This run uses the ASAP7 PDK with modified .lib files. The gates' delay, capacitance and power values were changed, so the results differ from those of the original ASAP7. The other PDK files (.lef, .gds, wire RC) are unchanged.

$ cat src/rtl/imm_ext_pkg.sv
// rtl/imm_ext_pkg.sv - shared widths, constants, state type and extension helper for imm_ext_arbiter
package imm_ext_pkg;

    localparam int IMM_W_DEFAULT  = 16;
    localparam int DATA_W_DEFAULT = 32;

    localparam logic EXT_ZERO = 1'b0;
    localparam logic EXT_SIGN = 1'b1;

    typedef enum logic {
        EMPTY = 1'b0,
        FULL  = 1'b1
    } state_t;

    // Low bits carry the immediate; upper bits replicate its MSB only when sign-extending.
    function automatic logic [DATA_W_DEFAULT-1:0] ext_imm(
        input logic [IMM_W_DEFAULT-1:0] imm,
        input logic                     ext_sel
    );
        ext_imm = {{(DATA_W_DEFAULT-IMM_W_DEFAULT){(ext_sel == EXT_SIGN) & imm[IMM_W_DEFAULT-1]}}, imm};
    endfunction

endpackage

$ cat src/rtl/imm_ext_arbiter_rr_arb2.sv
// rtl/imm_ext_arbiter_rr_arb2.sv - 2-way round-robin arbiter owning the last-winner pointer
module rr_arb2 (
    input  logic       clk,
    input  logic       rst_n,
    input  logic [1:0] req,
    input  logic       advance,
    output logic [1:0] gnt
);

    logic rr_last;

    // A lone requester always wins; on a tie the one that did not win last time goes.
    always_comb begin
        gnt = 2'b00;
        case (req)
            2'b01:   gnt = 2'b01;
            2'b10:   gnt = 2'b10;
            2'b11:   gnt = rr_last ? 2'b01 : 2'b10;
            default: gnt = 2'b00;
        endcase
    end

    // Priority only moves on an actual transfer, so idle cycles keep the rotation.
    always_ff @(posedge clk or negedge rst_n) begin
        if (!rst_n) begin
            rr_last <= 1'b1;
        end else if (advance && (gnt != 2'b00)) begin
            rr_last <= gnt[1];
        end
    end

endmodule

$ cat src/rtl/imm_ext_arbiter.sv
// rtl/imm_ext_arbiter.sv - round-robin shared immediate extender with registered valid/ready output (optional IMM_EXT_SHIFT_EN adds shl2 inputs)
module imm_ext_arbiter
    import imm_ext_pkg::*;
#(
    parameter int IMM_W  = IMM_W_DEFAULT,
    parameter int DATA_W = DATA_W_DEFAULT
) (
    input  logic              clk,
    input  logic              rst_n,
    input  logic              req0_valid,
    output logic              req0_ready,
    input  logic [IMM_W-1:0]  req0_imm,
    input  logic              req0_ext_sel,
    input  logic              req1_valid,
    output logic              req1_ready,
    input  logic [IMM_W-1:0]  req1_imm,
    input  logic              req1_ext_sel,
`ifdef IMM_EXT_SHIFT_EN
    input  logic              req0_shl2,
    input  logic              req1_shl2,
`endif
    output logic              out_valid,
    input  logic              out_ready,
    output logic [DATA_W-1:0] out_data,
    output logic              out_id
);

    state_t            state;
    state_t            state_next;
    logic [1:0]        gnt;
    logic              can_accept;
    logic              xfer;
    logic [IMM_W-1:0]  sel_imm;
    logic              sel_ext;
    logic              sel_shl2;
    logic [DATA_W-1:0] ext_data;
    logic [DATA_W-1:0] next_data;

    rr_arb2 u_arb (
        .clk     (clk),
        .rst_n   (rst_n),
        .req     ({req1_valid, req0_valid}),
        .advance (xfer),
        .gnt     (gnt)
    );

    // Output slot can take a new result when empty or when it is being drained this cycle.
    always_comb begin
        can_accept = (state == EMPTY) | out_ready;
        req0_ready = can_accept & gnt[0];
        req1_ready = can_accept & gnt[1];
        xfer       = can_accept & (gnt != 2'b00);
    end

    // Steer the granted requester's operands into the single extension datapath.
    always_comb begin
        sel_imm = gnt[1] ? req1_imm     : req0_imm;
        sel_ext = gnt[1] ? req1_ext_sel : req0_ext_sel;
`ifdef IMM_EXT_SHIFT_EN
        sel_shl2 = gnt[1] ? req1_shl2 : req0_shl2;
`else
        sel_shl2 = 1'b0;
`endif
    end

    generate
        if (IMM_W == IMM_W_DEFAULT && DATA_W == DATA_W_DEFAULT) begin : g_pkg_ext
            assign ext_data = ext_imm(sel_imm, sel_ext);
        end else begin : g_gen_ext
            assign ext_data = {{(DATA_W-IMM_W){(sel_ext == EXT_SIGN) & sel_imm[IMM_W-1]}}, sel_imm};
        end
    endgenerate

    // Word-aligned offsets drop the top two bits and shift in zeros.
    always_comb begin
        next_data = sel_shl2 ? {ext_data[DATA_W-3:0], 2'b00} : ext_data;
    end

    // Occupancy state register.
    always_ff @(posedge clk or negedge rst_n) begin
        if (!rst_n) begin
            state <= EMPTY;
        end else begin
            state <= state_next;
        end
    end

    // Fill on accept, empty on drain without refill, otherwise hold.
    always_comb begin
        state_next = state;
        out_valid  = (state == FULL);
        case (state)
            EMPTY:   if (xfer) state_next = FULL;
            FULL:    if (out_ready && !xfer) state_next = EMPTY;
            default: state_next = EMPTY;
        endcase
    end

    // Result register loads only on a transfer, so a stalled result stays stable.
    always_ff @(posedge clk or negedge rst_n) begin
        if (!rst_n) begin
            out_data <= '0;
            out_id   <= 1'b0;
        end else if (xfer) begin
            out_data <= next_data;
            out_id   <= gnt[1];
        end
    end

endmodule

$ cat config.mk
export PLATFORM = asap7
export DESIGN_NAME = imm_ext_arbiter
export DESIGN_NICKNAME = d
export VERILOG_FILES = /design/src/rtl/imm_ext_pkg.sv /design/src/rtl/imm_ext_arbiter_rr_arb2.sv /design/src/rtl/imm_ext_arbiter.sv
export SDC_FILE = /design/constraint.sdc
export NUM_CORES = 1
export LEC_CHECK = 0
export BUFFER_PORTS_ARGS = -buffer_cell BUFx2_ASAP7_75t_R
export CAP_MARGIN = 15
export CORE_UTILIZATION = 47
export CORNER = TC
export DETAILED_ROUTE_END_ITERATION = 8
export PLACE_DENSITY = 0.8
export SLEW_MARGIN = 5
export SYNTH_ARGS = -nofsm -noshare
export SYNTH_HDL_FRONTEND = slang
export SYNTH_SLANG_ARGS = --single-unit
export TC_NLDM_LIB_FILES = /design/modified/asap7sc7p5t_AO_RVT_TT_nldm_211120.lib /design/modified/asap7sc7p5t_INVBUF_RVT_TT_nldm_220122.lib /design/modified/asap7sc7p5t_OA_RVT_TT_nldm_211120.lib /design/modified/asap7sc7p5t_SIMPLE_RVT_TT_nldm_211120.lib /design/modified/asap7sc7p5t_SEQ_RVT_TT_nldm_220123.lib
$ cat constraint.sdc
# times in ps, capacitances in fF
create_clock -name clk -period 241 [get_ports clk]
set_input_delay 12.05 -clock clk [delete_from_list [all_inputs] [get_ports clk]]
set_output_delay 12.05 -clock clk [all_outputs]
set_load 0.5 [all_outputs]
$ cat asap7_excerpts/config.mk
# Excerpt of asap7/config.mk
# A value set with ?= is a default, which the design's own settings replace.
export DONT_USE_CELLS          = *x1p*_ASAP7* *xp*_ASAP7*
export DONT_USE_CELLS          += SDF* ICG*
export IO_PLACER_H             ?= M4
export IO_PLACER_V             ?= M5
export PLACE_DENSITY ?= 0.60
export MIN_ROUTING_LAYER       ?= M2
export MIN_CLK_ROUTING_LAYER   ?= M4
export MAX_ROUTING_LAYER       ?= M7
$ cat asap7_excerpts/tech.lef
# Excerpt of asap7/lef/asap7_tech_1x_201209.lef
LAYER M1
  TYPE ROUTING ;
  DIRECTION VERTICAL ;
  PITCH 0.036 ;
  WIDTH 0.018 ;
END M1
LAYER M2
  TYPE ROUTING ;
  DIRECTION HORIZONTAL ;
  WIDTH 0.018 ;
  PITCH 0.045 0.036 ;
END M2
LAYER M3
  TYPE ROUTING ;
  DIRECTION VERTICAL ;
  PITCH 0.036 ;
  WIDTH 0.018 ;
END M3
LAYER M4
  TYPE ROUTING ;
  DIRECTION HORIZONTAL ;
  PITCH 0.048 ;
  WIDTH 0.024 ;
END M4
LAYER M5
  TYPE ROUTING ;
  DIRECTION VERTICAL ;
  PITCH 0.048 ;
  WIDTH 0.024 ;
END M5
LAYER M6
  TYPE ROUTING ;
  DIRECTION HORIZONTAL ;
  PITCH 0.064 ;
  WIDTH 0.032 ;
END M6
LAYER M7
  TYPE ROUTING ;
  DIRECTION VERTICAL ;
  PITCH 0.064 ;
  WIDTH 0.032 ;
  TYPE ROUTING ;
  DIRECTION VERTICAL ;
END M7
# Excerpt of asap7/lef/asap7sc7p5t_28_R_1x_220121a.lef
SITE asap7sc7p5t
  CLASS CORE ;
  SIZE 0.054 BY 0.270 ;
END asap7sc7p5t
$ cat asap7_excerpts/setRC.tcl
# Excerpt of asap7/setRC.tcl
# kohm/um and fF/um, for estimates until the routed wires are extracted.
set_layer_rc -layer M2 -resistance 4.62311E-02 -capacitance 1.84542E-01
set_layer_rc -layer M3 -resistance 3.63251E-02 -capacitance 1.53955E-01
set_layer_rc -layer M4 -resistance 2.03083E-02 -capacitance 1.89434E-01
set_layer_rc -layer M5 -resistance 1.93005E-02 -capacitance 1.71593E-01
set_layer_rc -layer M6 -resistance 1.18619E-02 -capacitance 1.76146E-01
set_layer_rc -layer M7 -resistance 1.25311E-02 -capacitance 1.47030E-01
set_wire_rc -signal -resistance 3.23151E-02 -capacitance 1.73323E-01
set_wire_rc -clock -resistance 5.13971E-02 -capacitance 1.44549E-01
$ cat asap7_excerpts/modified/cells.lib
/* modified .lib (not the original values) */
/* Excerpt of the modified library that the flow read. It holds, for a selection of cell families,
   the type with the most instances after synthesis of run 1. Some cells of the worst setup path
   after synthesis of run 1 are included. Some of that path's arcs have their delay table, with only
   the index points near the path's slews and loads. Where several tables fit an arc's edges, the
   slowest sets its delay; tables that set no delay on this path are left out. Further tables are
   examples, with their first few index points only. All files have the units and conditions of the
   first. Other cells, attributes and tables are omitted. */
/* /design/modified/asap7sc7p5t_AO_RVT_TT_nldm_211120.lib (modified) */
library (asap7sc7p5t_AO_RVT_TT_nldm_211120) {
  delay_model : table_lookup;
  capacitive_load_unit (1,ff);
  leakage_power_unit : "1pW";
  time_unit : "1ps";
  voltage_unit : "1V";
  nom_voltage : 0.7;
  lu_table_template (delay_template_7x7_x1) {
    variable_1 : input_net_transition;
    variable_2 : total_output_net_capacitance;
  }
  power_lut_template (power_template_7x7_x1) {
    variable_1 : input_transition_time;
    variable_2 : total_output_net_capacitance;
  }
  cell (AOI211x1_ASAP7_75t_R) {
    area : 0.17496;
    leakage_power () {
      value : 57.5161;
    }
    pin (Y) {
      direction : output;
      function : "(!A1 * !B * !C) + (!A2 * !B * !C)";
      internal_power () {
        related_pin : "C";
        when : "(!A1 * !A2 * !B)";
        rise_power (power_template_7x7_x1) {
          index_1 ("5, 10, 20");
          index_2 ("0.72, 1.44");
          values ( \
            "0.359443, 0.364161", \
            "0.350652, 0.355204", \
            "0.343376, 0.348286" \
          );
        }
      }
    }
    pin (A1) {
      direction : input;
      capacitance : 1.08418;
    }
    pin (A2) {
      direction : input;
      capacitance : 1.19468;
    }
    pin (B) {
      direction : input;
      capacitance : 1.16249;
    }
    pin (C) {
      direction : input;
      capacitance : 1.27273;
    }
  }
  cell (AOI21x1_ASAP7_75t_R) {
    area : 0.11664;
    pin (Y) {
      direction : output;
      function : "(!A1 * !B) + (!A2 * !B)";
      timing () {
        related_pin : "B";
        timing_sense : negative_unate;
        timing_type : combinational;
        when : "(A1 * !A2)";
        cell_rise (delay_template_7x7_x1) {
          index_1 ("20, 40, 80");
          index_2 ("0.36, 0.72, 1.44");
          values ( \
            "12.2925, 13.9878, 16.8477", \
            "15.8273, 18.0198, 21.8948", \
            "20.4028, 23.4049, 28.5607" \
          );
        }
      }
    }
    pin (A1) {
      direction : input;
      capacitance : 1.46853;
    }
    pin (A2) {
      direction : input;
      capacitance : 1.27154;
    }
    pin (B) {
      direction : input;
      capacitance : 1.49737;
    }
  }
}
/* /design/modified/asap7sc7p5t_INVBUF_RVT_TT_nldm_220122.lib (modified) */
library (asap7sc7p5t_INVBUF_RVT_TT_nldm_211120) {
  lu_table_template (delay_template_7x7_x1) {
    variable_1 : input_net_transition;
    variable_2 : total_output_net_capacitance;
  }
  cell (BUFx12f_ASAP7_75t_R) {
    area : 0.26244;
    pin (Y) {
      direction : output;
      function : "A";
      timing () {
        related_pin : "A";
        timing_sense : positive_unate;
        timing_type : combinational;
        cell_rise (delay_template_7x7_x1) {
          index_1 ("10, 20");
          index_2 ("5.76, 11.52");
          values ( \
            "9.83738, 11.3373", \
            "11.7125, 13.2052" \
          );
        }
      }
    }
    pin (A) {
      direction : input;
      capacitance : 3.53775;
    }
  }
  cell (BUFx2_ASAP7_75t_R) {
    area : 0.0729;
    leakage_power () {
      value : 77.7628;
    }
    pin (Y) {
      direction : output;
      function : "A";
    }
    pin (A) {
      direction : input;
      capacitance : 0.806761;
    }
  }
  cell (INVx1_ASAP7_75t_R) {
    area : 0.04374;
    leakage_power () {
      value : 22.5099;
    }
    pin (Y) {
      direction : output;
      function : "!A";
    }
    pin (A) {
      direction : input;
      capacitance : 0.626127;
    }
  }
  cell (INVx2_ASAP7_75t_R) {
    area : 0.05832;
    pin (Y) {
      direction : output;
      function : "!A";
      timing () {
        related_pin : "A";
        timing_sense : negative_unate;
        timing_type : combinational;
        cell_rise (delay_template_7x7_x1) {
          index_1 ("40, 80");
          index_2 ("1.44, 2.88");
          values ( \
            "8.32658, 11.2468", \
            "11.2139, 15.2559" \
          );
        }
      }
    }
    pin (A) {
      direction : input;
      capacitance : 1.20474;
    }
  }
}
/* /design/modified/asap7sc7p5t_OA_RVT_TT_nldm_211120.lib (modified) */
library (asap7sc7p5t_OA_RVT_TT_nldm_211120) {
  lu_table_template (delay_template_7x7_x1) {
    variable_1 : input_net_transition;
    variable_2 : total_output_net_capacitance;
  }
  power_lut_template (power_template_7x7_x1) {
    variable_1 : input_transition_time;
    variable_2 : total_output_net_capacitance;
  }
  cell (OA211x2_ASAP7_75t_R) {
    area : 0.11664;
    leakage_power () {
      value : 120.419;
    }
    pin (Y) {
      direction : output;
      function : "(A1 * B * C) + (A2 * B * C)";
      timing () {
        related_pin : "A1";
        timing_sense : positive_unate;
        timing_type : combinational;
        cell_rise (delay_template_7x7_x1) {
          index_1 ("5, 10, 20");
          index_2 ("1.44, 2.88");
          values ( \
            "18.4949, 21.4383", \
            "19.4855, 22.4326", \
            "21.6615, 24.5979" \
          );
        }
      }
      internal_power () {
        related_pin : "C";
        when : "(!A1 * A2 * B)";
        rise_power (power_template_7x7_x1) {
          index_1 ("5, 10, 20");
          index_2 ("1.44, 2.88");
          values ( \
            "0.255431, 0.263822", \
            "0.252756, 0.261335", \
            "0.250851, 0.258772" \
          );
        }
      }
    }
    pin (A1) {
      direction : input;
      capacitance : 0.727257;
    }
    pin (A2) {
      direction : input;
      capacitance : 0.770193;
    }
    pin (B) {
      direction : input;
      capacitance : 0.58678;
    }
    pin (C) {
      direction : input;
      capacitance : 0.602636;
    }
  }
}
/* /design/modified/asap7sc7p5t_SIMPLE_RVT_TT_nldm_211120.lib (modified) */
library (asap7sc7p5t_SIMPLE_RVT_TT_nldm_211120) {
  lu_table_template (delay_template_7x7_x1) {
    variable_1 : input_net_transition;
    variable_2 : total_output_net_capacitance;
  }
  cell (AND3x1_ASAP7_75t_R) {
    area : 0.08748;
    leakage_power () {
      value : 37.2812;
    }
    pin (Y) {
      direction : output;
      function : "(A * B * C)";
      timing () {
        related_pin : "A";
        timing_sense : positive_unate;
        timing_type : combinational;
        cell_rise (delay_template_7x7_x1) {
          index_1 ("5, 10");
          index_2 ("0.72, 1.44");
          values ( \
            "12.2658, 14.3839", \
            "12.9914, 15.1361" \
          );
        }
      }
    }
    pin (A) {
      direction : input;
      capacitance : 0.831555;
    }
    pin (B) {
      direction : input;
      capacitance : 0.779751;
    }
    pin (C) {
      direction : input;
      capacitance : 0.778729;
    }
  }
  cell (NAND2x1_ASAP7_75t_R) {
    area : 0.08748;
    leakage_power () {
      value : 45.6178;
    }
    pin (Y) {
      direction : output;
      function : "(!A) + (!B)";
      timing () {
        related_pin : "A";
        timing_sense : negative_unate;
        timing_type : combinational;
        cell_rise (delay_template_7x7_x1) {
          index_1 ("5, 10");
          index_2 ("0.72, 1.44");
          values ( \
            "9.75447, 12.5408", \
            "11.3669, 14.2448" \
          );
        }
      }
    }
    pin (A) {
      direction : input;
      capacitance : 1.23773;
    }
    pin (B) {
      direction : input;
      capacitance : 1.23791;
    }
  }
  cell (NOR2x2_ASAP7_75t_R) {
    area : 0.1458;
    leakage_power () {
      value : 103.399;
    }
    pin (Y) {
      direction : output;
      function : "(!A * !B)";
      timing () {
        related_pin : "A";
        timing_sense : negative_unate;
        timing_type : combinational;
        cell_rise (delay_template_7x7_x1) {
          index_1 ("5, 10");
          index_2 ("1.44, 2.88, 5.76");
          values ( \
            "6.88005, 8.99017, 13.1418", \
            "7.98029, 10.1041, 14.2764" \
          );
        }
      }
    }
    pin (A) {
      direction : input;
      capacitance : 2.47141;
    }
    pin (B) {
      direction : input;
      capacitance : 2.62506;
    }
  }
  cell (OR3x1_ASAP7_75t_R) {
    area : 0.08748;
    leakage_power () {
      value : 42.4782;
    }
    pin (Y) {
      direction : output;
      function : "(A) + (B) + (C)";
      timing () {
        related_pin : "A";
        timing_sense : positive_unate;
        timing_type : combinational;
        cell_rise (delay_template_7x7_x1) {
          index_1 ("5, 10");
          index_2 ("0.72, 1.44, 2.88");
          values ( \
            "11.7081, 14.4012, 19.519", \
            "13.1828, 15.8707, 20.9966" \
          );
        }
      }
    }
    pin (A) {
      direction : input;
      capacitance : 0.751216;
    }
    pin (B) {
      direction : input;
      capacitance : 0.702389;
    }
    pin (C) {
      direction : input;
      capacitance : 0.702752;
    }
  }
  cell (TIEHIx1_ASAP7_75t_R) {
    area : 0.04374;
    leakage_power () {
      value : 0.31566;
    }
    pin (H) {
      direction : output;
      function : "1";
    }
  }
}
/* /design/modified/asap7sc7p5t_SEQ_RVT_TT_nldm_220123.lib (modified) */
library (asap7sc7p5t_SEQ_RVT_TT_nldm_220123) {
  lu_table_template (delay_template_7x7) {
    variable_1 : input_net_transition;
    variable_2 : total_output_net_capacitance;
  }
  power_lut_template (passive_power_template_7x1) {
    variable_1 : input_transition_time;
  }
  cell (DFFASRHQNx1_ASAP7_75t_R) {
    area : 0.37908;
    leakage_power () {
      value : 184.675;
    }
    pin (QN) {
      direction : output;
      function : "IQN";
      timing () {
        related_pin : "CLK";
        timing_sense : non_unate;
        timing_type : rising_edge;
        cell_fall (delay_template_7x7) {
          index_1 ("5, 10");
          index_2 ("2.88, 5.76, 11.52, 23.04");
          values ( \
            "58.478, 70.1614, 88.9662, 122.702", \
            "59.9825, 71.6658, 90.4748, 124.207" \
          );
        }
      }
    }
    pin (CLK) {
      direction : input;
      capacitance : 0.615656;
      internal_power () {
        when : "(!D * !RESETN * !SETN * !QN)";
        rise_power (passive_power_template_7x1) {
          index_1 ("5, 10, 20");
          values ( \
            "0.309736, 0.306365, 0.300704" \
          );
        }
      }
    }
    pin (D) {
      direction : input;
      capacitance : 0.747033;
    }
    pin (RESETN) {
      direction : input;
      capacitance : 0.983921;
    }
    pin (SETN) {
      direction : input;
      capacitance : 1.43567;
    }
    ff (IQN,IQNN) {
      clear : "!SETN";
      clocked_on : "CLK";
      next_state : "!D";
      preset : "!RESETN";
    }
  }
}
# results with the modified .lib
# == Use of the excerpt's cells after synthesis of run 1 ==
# synth_cells_by_type
cell,n,area_um2
DFFASRHQNx1,20,7.582
INVx1,20,0.875
BUFx2,18,1.312
AOI211x1,17,2.974
AOI21x1,16,1.866
OA211x2,16,1.866
BUFx12f,3,0.787
NOR2x2,2,0.292
NAND2x1,2,0.175
INVx2,2,0.117
AND3x1,1,0.087
OR3x1,1,0.087
TIEHIx1,1,0.044
types not in the excerpt (7),9,1.108
total,128,19.173

# == Cell delays on the worst setup path before layout of run 1 ==
# No wires, ideal clock.
# synth_path_start
path_kind,register to register
launch_clk_at_ps,0.0
# synth_arcs
cell,pins,edges,input_slew_ps,fanout,output_load_fF,arc_delay_ps,out_arrival_ps
DFFASRHQNx1,CLK->QN,rise->fall,0.0,9,7.10,73.0,73.0
INVx2,A->Y,fall->rise,56.3,2,1.47,9.6,82.6
AO21x2,A1->Y,rise->rise,10.9,1,1.82,21.3,103.9
BUFx10,A->Y,rise->rise,12.7,10,15.55,15.9,119.8
BUFx12f,A->Y,rise->rise,12.0,10,11.40,11.7,131.5
AOI211x1,A2->Y,rise->fall,8.1,1,1.49,19.1,150.6
AOI21x1,B->Y,fall->rise,28.3,1,0.75,15.8,166.4
# synth_path_end
arrival_ps,166.4
required_ps,218.1
setup_slack_ps,51.7

# results with the modified .lib
==> impl_results.md, run 1 <==
* Setup Slack @ Placement at 48.29 ps
* CTS resizes at 0
* Die X at 8.386 um
* Initial Util at 0.4887
* CTS clk-pin slew, worst paths at 25 ps
* Multi-input logic area at 8.034 um2
* Fin cells at 261
* Critical path's slowest cell: DFFASRHQNx1
* WL final at 408 um
* Synth Cell Area at 19.17 um2
* Fmax achieved at 5.222 GHz
* Max_cap viols at 0
* Share of layout cells above drive strength 1 at 0.5349
* Filler cells at 225
* Critical Path Sink Type: flip-flop
* Pint at 204.5 uW
* Nets at 255
* Cell Rows at 23
* Max VDD drop at 0.004167 V
* Slew headroom at 0.7769
* CP peak stage delay at 66 ps
* Final Max Slew Viols at 0
* # H-tree levels at 1
* Post-synthesis sequential area ratio at 0.3954
* CP Max Fanout at 36
* ANT nets after route at 0
* CTS sink cnt at 20
* Tightest Pin Transition at 71.39 ps
* Core area at 39.23 um2
* Hold Worst Slack at 0.3613 ps
* Sw frac at 0.3591
* CP Launch Point: out_valid
* Final worst slack at 49.49 ps
* Clk pwr share at 0.171
* Worst setup SP type: flip-flop
* HP Start: req0_imm[14]
* Avg Cell Area, Syn at 0.1498 um2
* Sequential share of power at 0.423
* CP Cell Sequence: NOR2x2, AO21x2, BUFx6f, AOI211x1, AOI21x1
* Mapped Cells at 128
* Final HPWL DP at 318.5 um
* Crit path kind: flip-flop to flip-flop
* RSZ-0062 raised after global routing: no
* All-Layer GR Usage at 0.07445
* Most frequent cells in the layout: 88 x BUFx2, 20 x INVx1, 20 x DFFASRHQNx1, 20 x TIEHIx1, 17 x AOI211x1
* Min-Delay Path Class: primary input to flip-flop
* Area Overhead vs Synth at 33.91%
* Reg2reg start: out_valid
* Root buf cell: BUFx2
* Yosys cell types at 20
* Synth area leaders: DFFASRHQNx1 40%, AOI211x1 16%, AOI21x1 9.7%
* Setup Skew at 2.688 ps
* Pwr per Cell Area at 12430 mW/mm2
* Power share of the combinational group at 0.406
* Setup violations, final at 0
* Largest net degree at the start of global routing at 37
* CTS max path bufs at 2
* Port-buffer cells at 74
* DRC violations left at 0
* Seq cells post-synth at 20
* Drt wl/cell at 1.563 um
* Die area at 70.33 um2
* I/O Pins at 75
* Leakage at 0.009743 uW
* Synth area leader: DFFASRHQNx1
* Tcrit/Tclk final at 0.7946
* YS warnings at 1
* Placed Cells incl. Taps at 246
* Crit path time final at 191.5 ps
* First drt pass iteration count at 2
* Initial DRC count at 43
* Overflow left after global routing at 0
* Worst endpoint required time at 255 ps
* TritonCTS clock tree: built
* RePlAce Congestion at 0.4967
* Switching power at 114.6 uW
* Worst-Skew Late Latency at 29 ps
* Final Hold Violating Endpoints at 0
* Die H at 8.386 um
* Ant diodes at 0
* TNS Setup at 0 ps
* Yosys top cell area share at 0.3954
* Commonest non-fill, non-tap cell in the layout: BUFx2
* CTS Buf Count at 3
* Vias in the first global route at 1582
* Via count at 1458
* Avg Vias per Cell at 5.586
* Run status: completed
* Final Core Density at 0.6544
* First-pass GRT wire length at 672 um
* Critical Path AT at 205 ps
* Sequential cell area at 7.582 um2
[final cells by class]
type | instances | area share
clock buffers | 3 | 0.008518
clock inverters | 1 | 0.002271
inverters | 22 | 0.03861
multi-input cells | 61 | 0.3129
flip-flops and latches | 20 | 0.2953
well taps | 46 | 0.05224
tie cells | 20 | 0.03407
repair buffers | 88 | 0.2561
[logic make-up (layout without fill, tap and decap cells)]
| group | count (synthesis) | count (layout) | share of synthesized area |
|---|---|---|---|
| compound gates | 54 | 54 | 0.3802 |
| buf+inv | 46 | 114 | 0.1840 |
| flops | 20 | 20 | 0.3954 |
| other cells | 1 | 20 | 0.002281 |
| simple gates | 7 | 7 | 0.03802 |
[cells in the mapped netlist (all sizes together)]
cell       instances
BUF               24
INV               22
DFFASRHQN         20
AOI211            17
AOI21             16
OA211             16
AO21               4
NOR2               3
NAND2              2
AND3               1
OA31               1
OR3                1
TIEHI              1
[timing repair]
item,4_1_cts,5_1_grt
setup buffers,0,0
hold buffers,11,0
endpoints found under the hold margin,28,0
[path summary, 6_finish.rpt]
kind	to	slack [ps]	depth (start not counted)
min in group asynchronous	out_data[12]	7	4
worst max-delay path	out_data[7]	49	5
max in group asynchronous	u_arb.rr_last	193	4
worst min register to register	out_data[3]	52	1
worst max register to register	out_data[7]	49	5
worst min-delay path	out_data[14]	0.4	3
[metrics by stage]
step,instance area [um2],total power (uW)
2_1_floorplan,20.00,229.7
3_3_place_gp,24.60,263.9
3_5_place_dp,24.60,265.1
4_1_cts,25.68,321.6
5_1_grt,25.68,329.8
6_report,25.68,319.1
[routing by layer]
layer / global-route usage / vias to the layer above / share of wire / wire length, um
M7: 0 / - / 0 / 0
M6: 0 / 0 / 0 / 0
M5: 0.04789 / 0 / 0.11 / 44
M4: 0.02401 / 45 / 0.12 / 48
M3: 0.1570 / 97 / 0.47 / 193
M2: 0.1374 / 736 / 0.30 / 122
M1: - / 580 / - / -
[power by group through the flow]
| stage | Combinational [uW] | Clock, uW | Sequential (uW) |
|---|---|---|---|
| floorplan | 91.7 | 0 | 138 |
| global placement | 126 | 0 | 138 |
| detailed placement | 127 | 0 | 138 |
| CTS | 131 | 55.5 | 135 |
| global route | 136 | 57.3 | 136 |
| finish | 130 | 54.4 | 135 |
[critical path, delay by kind of cell, from the launching register on]
family	cells	cell delay (ps)
AOI/OAI and AO/OA	3	61
buffers and inverters	1	26
and+or+nand+nor	1	18
DFF	1	66
[flip-flops by register name, summed over array words and instances (netlist names)]
signal,flops
out_data,17
out_id,1
out_valid,1
u_arb.rr_last,1
Power figures use the tool's default switching activity.
==> run 2, diff against run 1 <==
--- a/config.mk
+++ b/config.mk
@@ -7,10 +7,10 @@
 export LEC_CHECK = 0
 export BUFFER_PORTS_ARGS = -buffer_cell BUFx2_ASAP7_75t_R
 export CAP_MARGIN = 15
-export CORE_UTILIZATION = 47
+export CORE_UTILIZATION = 43
 export CORNER = TC
 export DETAILED_ROUTE_END_ITERATION = 8
-export PLACE_DENSITY = 0.8
+export PLACE_DENSITY = 0.77
 export SLEW_MARGIN = 5
 export SYNTH_ARGS = -nofsm -noshare
 export SYNTH_HDL_FRONTEND = slang
==> constraint.sdc (replaced) <==
# times in ps, capacitances in fF
create_clock -name clk -period 172 [get_ports clk]
set_input_delay 8.6 -clock clk [delete_from_list [all_inputs] [get_ports clk]]
set_output_delay 8.6 -clock clk [all_outputs]
set_load 0.5 [all_outputs]
# results with the modified .lib
==> run 2 against run 1 <==
Compared with the run above:
- largest power group is now combinational logic
- non-clock buffer count up 26
- combinational power up 58%
- register-to-register slack worse by 49 ps
- power up 46%
- clock power up 33%
- worst setup slack worse by 49 ps
- critical path depth unchanged
- global-route usage down 0.15 points
- clock skew up 0.40 ps
- critical path type unchanged
- design area up 9.0%
- fmax up 12%
- largest cell class is now non-clock buffers
- sequential power up 41%
==> impl_results.md, run 2 (synthesized netlist as in run 1, its figures left out) <==
* R2R cell count at 5 (unchanged)
* Cell Rows at 24 (+4.3%)
* Leakage at 0.01124 uW (+15%)
* Max_cap viols at 0 (unchanged)
* First drt pass iteration count at 2 (unchanged)
* Nets at 281 (+10%)
* WL final at 449 um (+10%)
* Setup Skew at 3.091 ps (+0.4029 ps)
* Final HPWL DP at 342.7 um (+7.6%)
* Ant diodes at 0 (unchanged)
* Final Max Slew Viols at 0 (unchanged)
* Final Hold Violating Endpoints at 0 (unchanged)
* Biggest register: out_data
* Share of layout cells above drive strength 1 at 0.5875 (+0.05262)
* Max reg flops at 17 (unchanged)
* Routed wl M3 at 214 um (+11%)
* Die area at 75.29 um2 (+7.1%)
* Overflow left after global routing at 0 (unchanged)
* Hold Worst Slack at 4.569 ps (+4.207 ps)
* Root buf cell: BUFx2
* Slew headroom at 0.7736 (-0.003302)
* RePlAce Congestion at 0.5184 (+4.4%)
* Max layer used: M5
* DRT M2 WL at 155 um (+27%)
* Core area at 43.04 um2 (+9.7%)
* CP peak stage delay at 66 ps (about the same)
* Reg2reg start: out_valid
* Post-route total power at 467.0 uW (+46%)
* Vias in the first global route at 1614 (+2.0%)
* Min-Delay Path Class: primary input to asynchronous set/reset pin
* R2r setup slk at 0.8 ps (-49 ps)
* Crit path kind: flip-flop to flip-flop
* DR WL M4 at 52 um (+8.3%)
* CP Max Fanout at 17 (-53%)
* CP Launch Point: out_valid
* Avg Vias per Cell at 5.639 (+0.94%)
* Critical Path AT at 184 ps (-21 ps)
* Port-buffer cells at 74 (unchanged)
* FF-to-FF End: out_data[12]
* Filler cells at 230 (+2.2%)
* CTS sink cnt at 20 (unchanged)
* Drt wl/cell at 1.559 um (-0.27%)
* Tcrit/Tclk final at 0.9951 (+0.2005)
* CP Cell Sequence: NOR2x2, AO21x2, BUFx10, AOI211x1, AOI21x1
* Critical path endpoint: out_data[12]
* Pwr per Cell Area at 16680 mW/mm2 (+34%)
* Initial DRC count at 29 (-33%)
* Most frequent cells in the layout: 97 x BUFx2, 20 x INVx1, 20 x DFFASRHQNx1, 20 x TIEHIx1
* Critical path's slowest cell: DFFASRHQNx1
* Critical Path Sink Type: flip-flop
* First-pass GRT wire length at 715 um (+6.4%)
* Final worst slack at 0.8419 ps (-48.65 ps)
* Largest net degree at the start of global routing at 21 (-43%)
* Die H at 8.677 um (+3.5%)
* Tightest Pin Transition at 72.45 ps (+1.057 ps)
* Final Core Density at 0.6504 (-0.003997)
* Run status: completed
* CTS max path bufs at 2 (unchanged)
* Setup violations, final at 0 (unchanged)
* Worst endpoint required time at 185 ps (-69 ps)
* ANT nets after route at 0 (unchanged)
* DRC violations left at 0 (unchanged)
* CTS Buf Count at 3 (unchanged)
* Max VDD drop at 0.005168 V (+24%)
* TritonCTS clock tree: built
* RSZ-0062 raised after global routing: yes
* Die X at 8.677 um (+3.5%)
* Setup Slack @ Placement at -6.490 ps (-54.78 ps)
* Crit path time final at 171.2 ps (-20.35 ps)
* I/O Pins at 75 (unchanged)
* All-Layer GR Usage at 0.07293 (-0.001519)
* Area after DPL at 25.41 um2 (+3.3%)
* Worst setup SP type: flip-flop
* Commonest non-fill, non-tap cell in the layout: BUFx2
* Fmax achieved at 5.843 GHz (+12%)
* Final Cell Area at 27.99 um2 (+9.0%)
* Via count at 1624 (+11%)
* Worst-Skew Late Latency at 29 ps (about the same)
* # H-tree levels at 1 (unchanged)
* Initial Util at 0.4455 (-0.04320)
* CTS clk-pin slew, worst paths at 24 ps (about the same)
* Area Overhead vs Synth at 46.01%
==> run 2: cell count changes in the layout (fill, tap and decap cells not counted) <==
cell | before | now
BUFx10 | 0 | 1
BUFx2 | 88 | 97
BUFx3 | 1 | 17
INVx2 | 3 | 2
NAND2x1 | 2 | 1
NAND2x2 | 0 | 1
==> run 2: where the power goes <==
part | switching, uW | internal (uW) | leakage, uW
sequential | 20.0 | 170 | 0.00237
clock | 50.7 | 21.5 | 0.000117
combinational | 94.2 | 111 | 0.00876
==> run 2: metal layers <==
metal,GRT usage,vias up
M7,0,-
M4,0.03620,41
M5,0.02885,0
M1,-,631
M6,0,0
M2,0.1386,820
M3,0.1522,132
==> run 2: critical path: cells and delay by family (launching register included) <==
kind / cells / cell delay [ps]
flip-flops: 1 / 66
AO/OA/AOI/OAI: 3 / 54
AND/OR/NAND/NOR: 1 / 13
buffers and inverters: 1 / 18
==> run 2: worst min-delay path by stage <==
stage,end,cells after the start,slack (ps)
final,out_data[9],4,5
after global routing,out_data[9],4,6
after floorplan,u_arb.rr_last,0,-15
after CTS,out_valid,2,0.05
after detailed placement,out_data[9],1,16
after global placement,out_data[9],1,15
==> run 2: final cells by class <==
cell class | count | area [um2] | area share
repair buffers | 114 | 8.835 | 0.3156
multi-input cells | 61 | 8.092 | 0.2891
flip-flops and latches | 20 | 7.582 | 0.2708
well taps | 48 | 1.400 | 0.05000
inverters | 22 | 0.9914 | 0.03542
tie cells | 20 | 0.8748 | 0.03125
clock buffers | 3 | 0.2187 | 0.007813
==> run 2: timing repair <==
action	4_1_cts	5_1_grt
pin swaps	0	10
setup buffers	0	8
endpoints found under the hold margin	36	2
setup endpoints to repair	7	12
gates resized for setup	3	2
hold buffers	19	2
==> run 2: per-stage QoR <==
step	cells	setup TNS, ps
2_1_floorplan	147	-182.0
3_3_place_gp	256	-0.3316
3_5_place_dp	256	-33.29
4_1_cts	278	0
5_1_grt	288	-40.86
6_report	288	0
==> run 3, diff against run 2 <==
--- a/config.mk
+++ b/config.mk
@@ -5,9 +5,10 @@
 export SDC_FILE = /design/constraint.sdc
 export NUM_CORES = 1
 export LEC_CHECK = 0
+export ABC_AREA = 1
 export BUFFER_PORTS_ARGS = -buffer_cell BUFx2_ASAP7_75t_R
 export CAP_MARGIN = 15
-export CORE_UTILIZATION = 43
+export CORE_UTILIZATION = 42
 export CORNER = TC
 export DETAILED_ROUTE_END_ITERATION = 8
 export PLACE_DENSITY = 0.77
# results with the modified .lib
==> run 3 against run 2 <==
Compared with the run above:
- worst setup slack better by 4.3 ps
- non-clock buffer count grew 37
- final cell count grew 15%
- die area fell by 3.9%
- flip-flop and latch count unchanged
- sequential power fell by 4%
- power is 4.5% higher
- hold slack worse by 3.2 ps
- clock skew decreased by 0.43 ps
- clock power is 13% higher
- via count is 5.1% higher
- critical endpoint is now req0_ready
- highest routed layer unchanged
==> impl_results.md, run 3 <==
* Avg Vias per Cell at 5.142 (-8.8%)
* Post-route total power at 488.1 uW (+4.5%)
* WL final at 455 um (+1.3%)
* Fin cells at 332 (+15%)
* Critical path's slowest cell: DFFASRHQNx1
* Synth area leader: DFFASRHQNx1
* Root buf cell: BUFx2
* Slew headroom at 0.7501 (-0.02348)
* Port-buffer cells at 74 (unchanged)
* Drt wl/cell at 1.370 um (-12%)
* RSZ-0062 raised after global routing: no
* Placed Cells incl. Taps at 258 (+0.78%)
* Cell Rows at 23 (-4.2%)
* Biggest register: out_data
* Top delay family on crit path: flip-flops
* Setup Skew at 2.661 ps (-0.4293 ps)
* Filler cells at 207 (-10%)
* TNS Setup at 0 ps (unchanged)
* Multi-input logic area at 7.261 um2 (-10%)
* Initial DRC count at 27 (-6.9%)
* Nets at 326 (+16%)
* Yosys cell types at 15 (-25%)
* Commonest non-fill, non-tap cell in the layout: BUFx2
* First-pass GRT wire length at 730 um (+2.1%)
* Fmax achieved at 5.992 GHz (+2.6%)
* Async SR Flop Fraction at 1.000 (unchanged)
* Die H at 8.507 um (-2.0%)
* Overflow left after global routing at 0 (unchanged)
* Post-synth top cells: 26 x INVx1, 20 x DFFASRHQNx1, 19 x OAI21x1
* CTS Buf Count at 3 (unchanged)
* Setup violations, final at 0 (unchanged)
* Initial Util at 0.4420 (-0.003433)
* Synth Cell Area at 17.79 um2 (-7.2%)
* Worst-Skew Late Latency at 30 ps (about the same)
* RePlAce Congestion at 0.4913 (-5.2%)
* Max_cap viols at 0 (unchanged)
* Die area at 72.37 um2 (-3.9%)
* Max VDD drop at 0.006001 V (+16%)
* Critical Path Sink Type: output port
* Most common cell in the synthesized netlist: INVx1
* Run status: completed
* Synth area leaders: DFFASRHQNx1 43%, OAI21x1 12%, OAI22x1 12%
* CP peak stage delay at 66 ps (about the same)
* CP bufs+invs at 2 (+1)
* YS warnings at 1 (unchanged)
* CTS sink cnt at 20 (unchanged)
* Final Core Density at 0.7475 (+0.09706)
* Ys flop type: DFFASRHQNx1
* Max reg flops at 17 (unchanged)
* Final HPWL DP at 317.1 um (-7.5%)
* Crit path kind: flip-flop to output port
* Vias in the first global route at 1748 (+8.3%)
* Worst setup SP type: flip-flop
* All-Layer GR Usage at 0.08200 (+0.009075)
* Final Max Slew Viols at 0 (unchanged)
* Tightest Pin Transition at 79.96 ps (+7.514 ps)
* Largest net degree at the start of global routing at 21 (unchanged)
* Yosys top cell area share at 0.4262 (+0.03079)
* CP Max Fanout at 3 (-14)
* CTS clk-pin slew, worst paths at 26 ps (+2 ps)
* # H-tree levels at 1 (unchanged)
* Most frequent cells in the layout: 145 x BUFx2, 26 x INVx1, 20 x DFFASRHQNx1, 20 x TIEHIx1, 19 x OAI21x1
* Area Overhead vs Synth at 69.09%
* CTS max path bufs at 2 (unchanged)
* TritonCTS clock tree: built
* Core area at 40.24 um2 (-6.5%)
* Critical Path AT at 158 ps (-26 ps)
* Pwr per Cell Area at 16230 mW/mm2 (-2.7%)
* Tcrit/Tclk final at 0.9703 (-0.02481)
* Seq cells post-synth at 20 (unchanged)
* Via count at 1707 (+5.1%)
* I/O Pins at 75 (unchanged)
* Post-synthesis sequential area ratio at 0.4262 (+0.03079)
* Final Hold Violating Endpoints at 0 (unchanged)
* Share of layout cells above drive strength 1 at 0.5769 (-0.01058)
* Hold Worst Slack at 1.363 ps (-3.206 ps)
* Die X at 8.507 um (-2.0%)
* Min-Delay Path Class: primary input to flip-flop
* Worst endpoint required time at 163 ps (-22 ps)
* CP Cell Sequence: NOR2x2, INVx1, OA211x2, BUFx2
* Sequential cell area at 7.582 um2 (unchanged)
* Mapped Cells at 133 (+3.9%)
* Avg Cell Area, Syn at 0.1337 um2 (-11%)
* Crit path time final at 166.9 ps (-4.268 ps)
* DRC violations left at 0 (unchanged)
* ANT nets after route at 0 (unchanged)
* Ant diodes at 0 (unchanged)
* First drt pass iteration count at 3 (+1)
* Leakage at 0.01275 uW (+13%)
==> run 3: final cells by class <==
| class | instances | area share |
|---|---|---|
| clock buffer | 3 | 0.007271 |
| clock inverter | 1 | 0.002908 |
| inverter | 28 | 0.04169 |
| multi-input combinational | 63 | 0.2414 |
| sequential | 20 | 0.2521 |
| tap | 46 | 0.04460 |
| tie | 20 | 0.02908 |
| timing repair buffer | 151 | 0.3810 |
==> run 3: repair_timing <==
item / in CTS / in global routing
endpoints found under the setup margin: 1 / 7
pin swaps: 1 / 1
endpoints found under the hold margin: 37 / 0
setup buffers: 1 / 1
hold buffers: 68 / 0
resized for setup: 1 / 3
==> run 3: path summary, 6_finish.rpt <==
| path | start | endpoint | slack, ps | cells past startpoint |
|---|---|---|---|---|
| worst max-delay path | out_valid | req0_ready | 5 | 4 |
| worst min-delay path | req0_imm[15] | out_data[15] | 1 | 4 |
| worst max register to register | out_valid | out_data[5] | 6 | 6 |
| worst min register to register | out_data[8] | out_data[8] | 48 | 1 |
| max in group asynchronous | rst_n | u_arb.rr_last | 132 | 4 |
| min in group asynchronous | rst_n | out_data[1] | 3 | 4 |
==> run 3: per-stage QoR <==
| stage | instance area [um2] | setup WS, ps |
|---|---|---|
| finish | 30.08 | 5.109 |
| global route | 30.08 | 0.8633 |
| CTS | 29.87 | 1.675 |
| detailed placement | 24.49 | 6.657 |
| global placement | 24.49 | 11.24 |
| floorplan | 18.62 | 7.062 |
==> run 3: worst min-delay path: stages <==
cell,delay (ps)
BUFx2,9
AND2x2,11
OAI21x1,12
OAI21x1,5
==> run 3: kinds of logic (layout without fill, tap and decap cells) <==
family,Yosys count,after routing,synth area share
buf+inv,49,183,0.1631
compound gates,37,37,0.2672
simple gates,26,26,0.1410
flops,20,20,0.4262
other cells,1,20,0.002459
==> run 3: per-layer routing <==
layer  track usage  wire, um  part of all wire
M2          0.1380       128              0.28
M5         0.06563        59              0.13
M6               0         0                 0
M3          0.1754       231              0.51
M4         0.02442        36             0.079
M7               0         0                 0
==> run 3: where the power goes <==
part / internal, uW / switching, uW / leakage [uW]
sequential: 162 / 19.9 / 0.00224
combinational: 117 / 107 / 0.0103
clock: 24.5 / 57.1 / 0.000162
